File: config.mk
export PLATFORM = ihp-sg13g2
export DESIGN_NAME = uart_receive_flat
export DESIGN_NICKNAME = d
export VERILOG_FILES = /design/src/rtl/uart_pkg.sv /design/src/rtl/uart_receive_if.sv /design/src/rtl/uart_sync2.sv /design/src/rtl/uart_receive.sv /design/src/flat_wrapper.sv
export SDC_FILE = /design/constraint.sdc
export NUM_CORES = 1
export LEC_CHECK = 0
export BUFFER_PORTS_ARGS = -buffer_cell sg13g2_buf_2
export CORE_MARGIN = 20
export CORE_UTILIZATION = 30
export DETAILED_ROUTE_END_ITERATION = 6
export GPL_TIMING_DRIVEN = 0
export PLACE_DENSITY = 0.42
export SLEW_MARGIN = 20
export SYNTH_ARGS = -nofsm -noshare
export SYNTH_HDL_FRONTEND = slang
export SYNTH_SLANG_ARGS = --single-unit
File: constraint.sdc
create_clock -name clock -period 2.6 [get_ports clock]
set_input_delay 0.65 -clock clock [delete_from_list [all_inputs] [get_ports clock]]
set_output_delay 0.65 -clock clock [all_outputs]
set_load 0.1 [all_outputs]
File: src/rtl/uart_pkg.sv
// Shared UART definitions: receiver state encoding, data width and default bit timing.
package uart_pkg;

    localparam int DATA_BITS   = 8;
    localparam int CLOCKPERBIT = 10;

    typedef enum logic [2:0] {
        IDLE,
        START,
        DATA,
        PARITY,
        STOP,
        BREAK
    } rx_state_t;

endpackage

File: src/rtl/uart_receive_if.sv
// Receiver-side bus: serial input plus the byte/status outputs to the control logic.
// parityerr only exists when UART_RX_PARITY_EN is defined.
interface uart_receive_if;
    import uart_pkg::*;

    logic                 rx;
    logic [DATA_BITS-1:0] rxdata;
    logic                 rxvalid;
    logic                 rxbusy;
    logic                 frameerr;
`ifdef UART_RX_PARITY_EN
    logic                 parityerr;

    modport master (input rx, output rxdata, output rxvalid, output rxbusy,
                    output frameerr, output parityerr);
    modport slave  (output rx, input rxdata, input rxvalid, input rxbusy,
                    input frameerr, input parityerr);
`else
    modport master (input rx, output rxdata, output rxvalid, output rxbusy,
                    output frameerr);
    modport slave  (output rx, input rxdata, input rxvalid, input rxbusy,
                    input frameerr);
`endif

endinterface

File: src/rtl/uart_sync2.sv
// Two-flop synchroniser for an asynchronous, idle-high input; both flops reset to 1.
module uart_sync2 (
    input  logic clock,
    input  logic reset,
    input  logic d,
    output logic q
);

    logic meta;

    always_ff @(posedge clock) begin
        if (!reset) begin
            meta <= 1'b1;
            q    <= 1'b1;
        end else begin
            meta <= d;
            q    <= meta;
        end
    end

endmodule

File: src/rtl/uart_receive.sv
// 8N1 UART receiver sampling each bit at its midpoint; define UART_RX_PARITY_EN for an
// extra even-parity bit (8E1) with a parityerr pulse in place of rxvalid on mismatch.
module uart_receive
    import uart_pkg::*;
#(
    parameter int clockperbit = CLOCKPERBIT
) (
    input  logic           clock,
    input  logic           reset,
    uart_receive_if.master bus
);

    localparam int HALFBIT = clockperbit / 2;
    localparam int CNTW    = $clog2(clockperbit);

    localparam logic [CNTW-1:0] HALF_LOAD = CNTW'(HALFBIT - 1);
    localparam logic [CNTW-1:0] BIT_LOAD  = CNTW'(clockperbit - 1);
    localparam logic [2:0]      LAST_BIT  = 3'(DATA_BITS - 1);

    rx_state_t            state;
    logic [CNTW-1:0]      count;
    logic [2:0]           bitidx;
    logic [DATA_BITS-1:0] shreg;
    logic                 rx_s;
`ifdef UART_RX_PARITY_EN
    logic                 par_bit;
`endif

    uart_sync2 u_sync (
        .clock (clock),
        .reset (reset),
        .d     (bus.rx),
        .q     (rx_s)
    );

    assign bus.rxbusy = (state != IDLE);

    always_ff @(posedge clock) begin
        if (!reset) begin
            state        <= IDLE;
            count        <= '0;
            bitidx       <= '0;
            shreg        <= '0;
            bus.rxdata   <= '0;
            bus.rxvalid  <= 1'b0;
            bus.frameerr <= 1'b0;
`ifdef UART_RX_PARITY_EN
            par_bit       <= 1'b0;
            bus.parityerr <= 1'b0;
`endif
        end else begin
            bus.rxvalid  <= 1'b0;
            bus.frameerr <= 1'b0;
`ifdef UART_RX_PARITY_EN
            bus.parityerr <= 1'b0;
`endif
            case (state)
                IDLE: begin
                    if (!rx_s) begin
                        state <= START;
                        count <= HALF_LOAD;
                    end
                end
                // A start bit that is high again at its midpoint is treated as a glitch.
                START: begin
                    if (count == '0) begin
                        if (rx_s) begin
                            state <= IDLE;
                        end else begin
                            state  <= DATA;
                            count  <= BIT_LOAD;
                            bitidx <= '0;
                        end
                    end else begin
                        count <= count - 1'b1;
                    end
                end
                DATA: begin
                    if (count == '0) begin
                        shreg <= {rx_s, shreg[DATA_BITS-1:1]};
                        count <= BIT_LOAD;
                        if (bitidx == LAST_BIT) begin
`ifdef UART_RX_PARITY_EN
                            state <= PARITY;
`else
                            state <= STOP;
`endif
                        end else begin
                            bitidx <= bitidx + 3'd1;
                        end
                    end else begin
                        count <= count - 1'b1;
                    end
                end
`ifdef UART_RX_PARITY_EN
                PARITY: begin
                    if (count == '0) begin
                        par_bit <= rx_s;
                        count   <= BIT_LOAD;
                        state   <= STOP;
                    end else begin
                        count <= count - 1'b1;
                    end
                end
`endif
                STOP: begin
                    if (count == '0) begin
                        if (rx_s) begin
                            state <= IDLE;
`ifdef UART_RX_PARITY_EN
                            if (^{shreg, par_bit}) begin
                                bus.parityerr <= 1'b1;
                            end else begin
                                bus.rxdata  <= shreg;
                                bus.rxvalid <= 1'b1;
                            end
`else
                            bus.rxdata  <= shreg;
                            bus.rxvalid <= 1'b1;
`endif
                        end else begin
                            bus.frameerr <= 1'b1;
                            state        <= BREAK;
                        end
                    end else begin
                        count <= count - 1'b1;
                    end
                end
                // Hold here while the line stays low so a stuck line cannot spawn new frames.
                BREAK: begin
                    if (rx_s) begin
                        state <= IDLE;
                    end
                end
                default: state <= IDLE;
            endcase
        end
    end

endmodule

File: src/flat_wrapper.sv
// flat-port wrapper written by rule: the top's interface ports become plain ports
module uart_receive_flat import uart_pkg::*;
#(
    parameter int clockperbit = CLOCKPERBIT
)
  (clock, reset, bus_rx, bus_rxdata, bus_rxvalid, bus_rxbusy, bus_frameerr);
  uart_receive_if bus_i ();
  input  logic clock;
  input  logic reset;
  input wire logic [$bits(bus_i.rx)-1:0] bus_rx;
  output wire logic [$bits(bus_i.rxdata)-1:0] bus_rxdata;
  output wire logic [$bits(bus_i.rxvalid)-1:0] bus_rxvalid;
  output wire logic [$bits(bus_i.rxbusy)-1:0] bus_rxbusy;
  output wire logic [$bits(bus_i.frameerr)-1:0] bus_frameerr;
  assign bus_i.rx = bus_rx;
  assign bus_rxdata = bus_i.rxdata;
  assign bus_rxvalid = bus_i.rxvalid;
  assign bus_rxbusy = bus_i.rxbusy;
  assign bus_frameerr = bus_i.frameerr;
  uart_receive #(.clockperbit(clockperbit)) u_core (.clock(clock), .reset(reset), .bus(bus_i));
endmodule
**After elaboration in Yosys (flattened, before gate mapping)**

Index checks and enable logic that the tools add are counted.

- Add/sub/neg operators: 2
- Equal/unequal tests: 15
- Muxes and demuxes: 22
- Reductions and logical operators: 11

Operators by type and width:

| cell | count |
|---|---|
| $mux W3 | 11 |
| $mux W4 | 5 |
| $pmux W4 S4 | 1 |
| $pmux W3 S5 | 1 |
| $ne A2 B2 Y1 const B | 5 |
| $eq A3 B3 Y1 const B | 3 |
| $ne A2 B1 Y1 const B | 4 |
| $pmux W3 S2 | 1 |
| $reduce_and A3 Y1 | 2 |
| $reduce_and A6 Y1 | 1 |
| $reduce_and A5 Y1 | 1 |
| $logic_not A4 Y1 | 1 |
| $reduce_and A4 Y1 | 1 |
| $reduce_bool A4 Y1 | 1 |
| $sub A4 B1 Y4 const B | 1 |
| $add A3 B1 Y3 const B | 1 |
| $eq A3 B1 Y1 const B | 1 |
| $eq A3 B2 Y1 const B | 1 |
| $logic_not A3 Y1 | 1 |
| $ne A3 B3 Y1 const B | 1 |
| $reduce_bool A3 Y1 | 1 |
| $mux W1 | 2 |
| $mux W2 | 1 |
| $reduce_and A2 Y1 | 1 |
| $reduce_bool A2 Y1 | 1 |

- Bits in registers: 30
- Output and inout bits: 11

**Longest topological paths before layout**

Gate-level depths: netlist of run 1.

- Depth in word-level cells: 4
- Depth in mapped cells: 7
- Depth with buffers taken out: 5

**Modules after synthesis**

Synthesis of run 1 repeated with hierarchy kept, for this count alone.

- Cell total of the unflattened synthesis: 174
- Area total of the unflattened synthesis: 2,834.0 µm²

By module, submodules not included:

| module | instances | cells an instance | area an instance (µm²) |
|---|---|---|---|
| uart_receive | 1 | 169 | 2,710.6 |
| uart_sync2 | 1 | 5 | 123.4 |

**Worst setup path before layout of run 1**

Ideal clock, no wire load.

- Kind: reg-to-output
- Start: reg u_core.state[1]
- End: out bus_rxbusy
- Arrival time: 0.769 ns
- Data required time: 1.950 ns
- Slack: 1.181 ns
- Cell stages (with the launch flop): 3
- Cells stage by stage: dfrbpq_1 -> buf_1 -> or3_1

- Cells in the longest elaborated chain, start to end: 1

RTL lines:

| item | line | RTL |
|---|---|---|
| start: declaration | uart_receive.sv:20 | `rx_state_t state;` |
| start signal: assignment | uart_receive.sv:40 | `state <= IDLE;` |
| start signal: assignment | uart_receive.sv:60 | `state <= START;` |
| start signal: assignment | uart_receive.sv:68 | `state <= IDLE;` |
| $reduce_bool A3 Y1 | uart_receive.sv:36 | `assign bus.rxbusy = (state != IDLE);` |
| end: declaration | flat_wrapper.sv:13 | `output wire logic [$bits(bus_i.rxbusy)-1:0] bus_rxbusy;` |

No other way between the ends.

**Worst setup path in the final report of run 1**

Ends and elaborated chain as after synthesis.

==> results of run 1 <==
[kinds of logic after synthesis]
family / share of synthesized area (%)
other: 0.263
muxes: 5.92
and+or+nand+nor: 23.6
xor gates and xnor gates: 0.526
AOI/OAI and AO/OA: 13.0
buffers and inverters: 3.42
DFF: 53.3
[area by class of cell]
type	instances	area, µm²
inverter	5	27.2
timing repair buffer	24	198
tie	30	218
clock buffer	9	131
clock inverter	2	10.9
buffer	9	67.1
sequential	30	1470
fill	567	5360
multi-input combinational	116	1190
[worst max-delay path, cell delays in order, from the launching register on]
cell      delay, ps
dfrbpq_1        230
buf_1           110
buf_1           170
or3_1           130
buf_2           210
[flip-flops by register name (all words and copies together) (netlist names)]
register and cells:
u_core.u_sync.q 1, u_core.state 3, u_core.bitidx 3, u_core.bus.frameerr 1, u_core.u_sync.meta 1, u_core.shreg 8
u_core.count 4, u_core.bus.rxvalid 1, u_core.bus.rxdata 8
[synth_stat cells]
cell type,number
inv_1,5
nor4_2,2
and2_1,12
buf_2,1
nor4_1,1
nand2_1,14
nand2b_1,6
buf_1,8
or2_1,1
xor2_1,1
nor3_1,8
dfrbpq_1,30
nand3_1,1
tiehi,1
nand4_1,1
or3_2,2
or4_2,1
nor2b_1,2
a21o_1,1
a22oi_1,2
mux2_1,9
nor2_1,10
a21oi_1,16
nor3_2,2
or3_1,2
and3_1,1
or2_2,1
nand3b_1,1
a221oi_1,1
o21ai_1,18
[per-stage QoR]
stage	hold WS (ps)	instances	setup slack, ps
floorplan	253	190	1180
global placement	273	203	1180
detailed placement	270	214	967
CTS	281	225	867
global route	289	225	818
finish	278	225	878
[layer usage]
| layer | GRT usage (%) | vias to the layer above | routed length [µm] |
|---|---|---|---|
| Metal5 | 0 | - | 0 |
| Metal4 | 0 | 0 | 89 |
| Metal3 | 6.72 | 11 | 2210 |
| Metal2 | 10.3 | 558 | 2780 |
| Metal1 | - | 679 | - |
[cells in the final DEF, fill, tap and decap left out, drive strengths merged, types with 2 or more instances in the layout]
cell | netlist | routed
nor2 | 10 | 10
nand2b | 6 | 6
and2 | 12 | 12
nor2b | 2 | 2
nor3 | 10 | 10
inv | 5 | 7
nand2 | 14 | 14
or2 | 2 | 2
a22oi | 2 | 2
nor4 | 3 | 3
buf | 9 | 42
tiehi | 1 | 30
or3 | 4 | 4
mux2 | 9 | 9
dfrbpq | 30 | 30
a21oi | 16 | 16
o21ai | 18 | 18
[path summary, 6_finish.rpt]
| kind | start | end | slack (ps) | depth (start not counted) |
|---|---|---|---|---|
| max | u_core.state[1] | bus_rxbusy | 880 | 4 |
| min | u_core.u_sync.meta | u_core.u_sync.q | 280 | 1 |
| min reg2reg | u_core.u_sync.meta | u_core.u_sync.q | 280 | 1 |
| max reg2reg | u_core.count[0] | u_core.bitidx[1] | 960 | 8 |
[report_power, final]
| part | switching, µW | internal (µW) |
|---|---|---|
| Combinational | 30.0 | 14.1 |
| Sequential | 2.91 | 626 |
| Clock | 112 | 129 |
| Total | 145 | 769 |
==> results.json, run 1 <==
{
  "criticalPathCategory": "reg2out",
  "synth_seq_area_share_pct": 53.3,
  "synth_cell_types": 30,
  "gr-total-overflow": 0,
  "hold_viol": 0,
  "synth_seq_cells": 30,
  "clock_sinks": 30,
  "setup_viol": 0,
  "drv_fanout": 0,
  "postCtsHoldBufs": 0,
  "start_util_pct": 31.8,
  "grt_max_degree": 9,
  "crit_required_ps": 1950,
  "power_uw": 913,
  "drt-vias-per-instance": 5.55,
  "drt-pass1-iter-count": 4,
  "end_kind": "output pin",
  "port_buffers": 13,
  "min_period_ps": 1720,
  "start_kind": "flip-flop",
  "p_leak_uw": 0.344,
  "slew_viol_final": 0,
  "rsz0062_at_grt": "no",
  "core_area_um2": 8670,
  "cts.repair.resized": 0,
  "power.density_nw_per_um2": 276,
  "nets": 228,
  "row_count": 24,
  "cts_tree": "done",
  "grt_usage_pct": 4.15,
  "area_delta_synth_final_pct": 19.9,
  "diodes": 0,
  "clkSlewWorstSetupHoldPaths_ps": 40,
  "drt_iter0_drc": 52,
  "root_buffer": "buf_4",
  "io_pins": 14,
  "final_layout_size_suffix_gt1_share_pct": 13.8,
  "maxCapViolations": 0,
  "clk_path_buf_depth": 2,
  "ir_worst_vdd_mv": 3.32,
  "wl_mm": 5.08,
  "yosys_warnings": 1,
  "fin_crit_sh_pct": 66.2,
  "synth_area_um2": 2760,
  "synthCells": 161,
  "post-route-util_pct": 38.2,
  "antenna_found_initial": 0,
  "final_area_um2": 3310,
  "synth_top_area_cell": "dfrbpq_1",
  "cp_max_fo": 8,
  "min_path_type": "reg2reg",
  "placed_area_um2": 3170,
  "drcViolationCount": 0,
  "relSlewSlack_pct": 86.8,
  "die-area_um2": 18500,
  "nWellTaps": 0,
  "post-cts-setup-buffers": 0,
  "wl_per_cell_um": 22.6,
  "htreeDepth": 3,
  "synth.area.top_cells": "dfrbpq_1 (53%), mux2_1 (5.9%), o21ai_1 (5.9%), a21oi_1 (5.3%), and2_1 (3.9%)",
  "avgSynthCellArea_um2": 17.1,
  "run_status": "finished clean",
  "cts_buffers": 9,
  "post-dp-hpwl_mm": 3.80,
  "clock_skew_ps": 4.96,
  "grt_pass1_wl_mm": 8.01,
  "synth_top_area_share_pct": 53.3,
  "clk_latency_ps": 220,
  "worst_pin_slew_ps": 331,
  "postRouteAntennaNets": 0,
  "cp.arrival_ps": 1070,
  "dr_total_vias": 1248,
  "die_height_um": 136,
  "fmax_mhz": 581,
  "grt_pass1_vias": 1288,
  "tns_ps": 0,
  "die_w_um": 136,
  "gp_congestion": 0.473
}
No activity file was read; power rests on OpenSTA's default activity.
==> run 2: changes to the inputs <==
- clock period: 2.6 -> 1.75 ns (I/O delays scaled with it)
==> results.json, run 2 (synthesis gave the netlist of run 1 again) <==
{
  "setup_viol": 0,
  "tns_ps": 0,
  "wl_mm": 5.07,
  "drt_iter0_drc": 55,
  "dr_total_vias": 1246,
  "die_height_um": 136,
  "min_path_type": "reg2reg",
  "run_status": "finished clean",
  "power.share.clock_pct": 26.2,
  "min_period_ps": 1550,
  "diodes": 0,
  "rsz0062_at_grt": "no",
  "wl_metal4_um": 89,
  "core_area_um2": 8670,
  "end_kind": "flip-flop",
  "drcViolationCount": 0,
  "cts_buffers": 9,
  "cts_tree": "done",
  "criticalPathCategory": "reg2reg",
  "cp_max_fo": 8,
  "io_pins": 14,
  "worst_pin_slew_ps": 331,
  "r2r_setup_slack_ps": 200,
  "antenna_found_initial": 0,
  "clock_skew_ps": 5.23,
  "grt_usage_pct": 4.15,
  "fin_cells": 225,
  "grt_pass1_vias": 1288,
  "cp_slowest_cell": "or4_2",
  "root_buffer": "buf_4",
  "wl_per_cell_um": 22.5,
  "max_stage_delay_ps": 280,
  "post-dp-hpwl_mm": 3.80,
  "crit_required_ps": 1840,
  "ir_worst_vdd_mv": 4.93,
  "fin_crit_sh_pct": 88.8,
  "power.density_nw_per_um2": 410,
  "swShare_pct": 15.7,
  "drv_fanout": 0,
  "start_util_pct": 31.8,
  "clkSlewWorstSetupHoldPaths_ps": 40,
  "cp.arrival_ps": 1640,
  "p_leak_uw": 0.344,
  "clk_latency_ps": 220,
  "start_kind": "flip-flop",
  "nWellTaps": 0,
  "drt-vias-per-instance": 5.54,
  "placed_area_um2": 3170,
  "final_area_um2": 3310,
  "clk_path_buf_depth": 2,
  "placed_cells": 214,
  "crit_path_cell_trace": "or4_2 -> buf_1 -> buf_1 -> nor2_1 -> buf_2 -> buf_2 -> a21oi_1 -> nor3_1",
  "htreeDepth": 3,
  "seq_power_share_pct": 68.9,
  "wl_metal3_mm": 2.23,
  "row_count": 24,
  "drt-pass1-iter-count": 4,
  "layout_common_cells": "dfrbpq_1 (30), tiehi (30), buf_1 (18), o21ai_1 (18), a21oi_1 (16)",
  "gp_congestion": 0.473,
  "pwr-share-comb_pct": 4.8,
  "fmax_mhz": 643,
  "nets": 228,
  "grt_pass1_wl_mm": 8.01,
  "port_buffers": 13,
  "die_w_um": 136,
  "gr-total-overflow": 0,
  "switchingPower_uw": 213,
  "internal-power_uw": 1140,
  "relSlewSlack_pct": 86.8,
  "wl_metal2_mm": 2.75,
  "postRouteAntennaNets": 0,
  "maxCapViolations": 0,
  "final_layout_size_suffix_gt1_share_pct": 14.2,
  "postCtsHoldBufs": 0,
  "slew_viol_final": 0,
  "die-area_um2": 18500,
  "hold_viol": 0,
  "post-cts-setup-buffers": 0,
  "grt_max_degree": 9,
  "clock_sinks": 30,
  "reg_top3": "u_core.bus.rxdata x8, u_core.shreg x8, u_core.count x4",
  "area_delta_synth_final_pct": 20.0
}
==> run 2: cell types whose count changed in the layout (fill, tap and decap cells not counted) <==
| cell | before | now |
|---|---|---|
| buf_1 | 19 | 18 |
| buf_2 | 14 | 15 |
==> run 2: final timing paths <==
path / endpoint / depth (start not counted) / from
min reg2reg: u_core.u_sync.q / 1 / u_core.u_sync.meta
max: u_core.bitidx[1] / 8 / u_core.count[0]
max reg2reg: u_core.bitidx[1] / 8 / u_core.count[0]
min: u_core.u_sync.q / 1 / u_core.u_sync.meta
==> run 2: cell type report <==
| cell class | count | area (µm²) |
|---|---|---|
| clock inverter | 2 | 10.9 |
| buffer | 9 | 67.1 |
| inverter | 5 | 27.2 |
| tie | 30 | 218 |
| sequential | 30 | 1470 |
| fill | 568 | 5360 |
| clock buffer | 9 | 131 |
| multi-input combinational | 116 | 1190 |
| timing repair buffer | 24 | 200 |
==> run 2: power by group through the flow <==
stage,clock network (µW),logic [µW],registers [µW]
global placement,0,60.5,944
CTS,375,65.8,934
detailed placement,0,65.4,944
global route,401,73.9,934
floorplan,0,46.5,943
finish,356,65.4,934
==> run 2: metrics by stage <==
step	power [µW]	util, %	setup WS [ps]	hold WS [ps]
floorplan	990	-	544	253
global placement	1000	35.6	325	273
detailed placement	1010	36.5	117	270
CTS	1370	38.2	94.0	281
global route	1410	38.2	87.4	289
finish	1360	38.2	196	278
==> run 2: what timing repair did <==
action	4_1_cts	5_1_grt
gates resized for setup	0	1
endpoints found under the setup margin	0	2
hold endpoints to repair	0	0
==> run 2: per-layer routing <==
layer	part of all wire [%]	GRT usage (%)	up-vias
Metal2	54	10.3	556
Metal4	1.8	0	0
Metal3	44	6.72	11
Metal5	0	0	-
Metal1	-	-	679
==> run 2: critical path: cells and delay by family, from the launching register on <==
family	cells	cell delay (ps)
flops	1	240
buf+inv	4	570
compound gates	1	100
simple gates	3	520
==> run 3: changes to the inputs <==
- RECOVER_POWER: unset -> 50
==> results.json, run 3 (synthesis gave the netlist of run 1 again) <==
{
  "switchingPower_uw": 214,
  "seq_power_share_pct": 68.9,
  "power.density_nw_per_um2": 413,
  "r2r_setup_slack_ps": 210,
  "gr-total-overflow": 0,
  "final_area_um2": 3280,
  "wl_mm": 5.05,
  "start_util_pct": 31.8,
  "gp_congestion": 0.473,
  "placed_area_um2": 3170,
  "internal-power_uw": 1140,
  "grt_usage_pct": 4.15,
  "reg_top3": "u_core.bus.rxdata x8, u_core.shreg x8, u_core.count x4",
  "cts_buffers": 9,
  "grt_busiest_layer": "Metal2",
  "drt_iter0_drc": 52,
  "diodes": 0,
  "clock_sinks": 30,
  "drv_fanout": 0,
  "drcViolationCount": 0,
  "cts.repair.resized": 0,
  "die_w_um": 136,
  "postCtsHoldBufs": 0,
  "postRouteAntennaNets": 0,
  "worst_pin_slew_ps": 425,
  "post-dp-hpwl_mm": 3.80,
  "grt_pass1_vias": 1288,
  "core_area_um2": 8670,
  "nWellTaps": 0,
  "criticalPathCategory": "reg2reg",
  "tns_ps": 0,
  "wl_metal3_mm": 2.22,
  "setup_viol": 0,
  "pwr-share-comb_pct": 4.8,
  "die_height_um": 136,
  "io_pins": 14,
  "use_metal4_pct": 0,
  "clk_latency_ps": 220,
  "relSlewSlack_pct": 83.1,
  "drt-pass1-iter-count": 4,
  "crit_required_ps": 1840,
  "min_path_type": "reg2reg",
  "cp_slowest_cell": "or4_2",
  "swShare_pct": 15.8,
  "die-area_um2": 18500,
  "use_metal2_pct": 10.3,
  "fin_crit_sh_pct": 88.2,
  "wl_metal2_mm": 2.78,
  "grt_max_degree": 9,
  "wl_per_cell_um": 22.4,
  "area_delta_synth_final_pct": 18.9,
  "cp_max_fo": 8,
  "cp.buffers_inverters": 4,
  "post-cts-setup-buffers": 0,
  "antenna_found_initial": 0,
  "maxCapViolations": 0,
  "crit_path_cell_trace": "or4_2 -> buf_1 -> buf_1 -> nor2_1 -> buf_2 -> buf_2 -> a21oi_1 -> nor3_1",
  "layout_common_cells": "dfrbpq_1 (30), tiehi (30), buf_1 (29), o21ai_1 (18), a21oi_1 (16)",
  "dr_total_vias": 1249,
  "ir_worst_vdd_mv": 4.93,
  "fmax_mhz": 648,
  "power.share.clock_pct": 26.3,
  "wl_metal4_um": 44,
  "hold_viol": 0,
  "slew_viol_final": 0,
  "root_buffer": "buf_4",
  "run_status": "finished clean",
  "min_period_ps": 1540,
  "row_count": 24,
  "cp.arrival_ps": 1630,
  "final_layout_size_suffix_gt1_share_pct": 8.89,
  "nets": 228,
  "p_leak_uw": 0.344,
  "clock_skew_ps": 5.23,
  "rsz0062_at_grt": "no",
  "end_kind": "flip-flop",
  "htreeDepth": 3,
  "start_kind": "flip-flop",
  "port_buffers": 13,
  "cp_top_family": "buffers and inverters",
  "globalRoutemetal3Util_pct": 6.72,
  "drt-vias-per-instance": 5.55,
  "cts_tree": "done",
  "clk_path_buf_depth": 2,
  "clkSlewWorstSetupHoldPaths_ps": 40,
  "max_stage_delay_ps": 280,
  "grt_pass1_wl_mm": 8.01
}
==> run 3: cell count changes in the layout (fill, tap and decap cells not counted) <==
cell / before / now
buf_1: 18 / 29
nor4_2: 2 / 1
buf_2: 15 / 4
nor4_1: 1 / 2
==> run 3: area by class of cell <==
class | count | area, µm²
Fill cell | 570 | 5390
Sequential cell | 30 | 1470
Multi-Input combinational cell | 116 | 1180
Tie cell | 30 | 218
Timing Repair Buffer | 24 | 180
Clock buffer | 9 | 131
Buffer | 9 | 67.1
Inverter | 5 | 27.2
Clock inverter | 2 | 10.9
==> run 3: worst paths after layout <==
kind	startpoint	end	cells past startpoint
worst max-delay path	u_core.count[0]	u_core.bitidx[1]	8
worst min-delay path	u_core.u_sync.meta	u_core.u_sync.q	1
worst max register to register	u_core.count[0]	u_core.bitidx[1]	8
worst min register to register	u_core.u_sync.meta	u_core.u_sync.q	1
==> run 3: per-stage QoR <==
stage | util (%) | hold slack [ps] | std cells | setup WS, ps | power [µW]
CTS | 38.2 | 281 | 225 | 94.0 | 1370
detailed placement | 36.5 | 270 | 214 | 117 | 1010
global route | 37.8 | 289 | 225 | 82.9 | 1410
floorplan | - | 253 | 190 | 544 | 990
global placement | 35.6 | 273 | 203 | 325 | 1000
finish | 37.8 | 278 | 225 | 206 | 1360
==> run 3: per-layer routing <==
metal / part of all wire, % / vias to the layer above
Metal4: 0.87 / 0
Metal5: 0 / -
Metal1: - / 680
Metal2: 55 / 561
Metal3: 44 / 8
==> run 3: worst register-to-register path, stage by stage (launching register included) <==
cell	delay [ps]
dfrbpq_1	230
or4_2	280
buf_1	110
buf_1	180
nor2_1	150
buf_2	130
buf_2	150
a21oi_1	100
nor3_1	90
==> run 3: power groups by stage <==
stage	Sequential [µW]	Combinational (µW)	Clock (µW)
6_report	934	64.6	357
5_1_grt	933	73.3	401
4_1_cts	934	65.8	375
3_5_place_dp	944	65.4	0
3_3_place_gp	944	60.5	0
2_1_floorplan	943	46.5	0
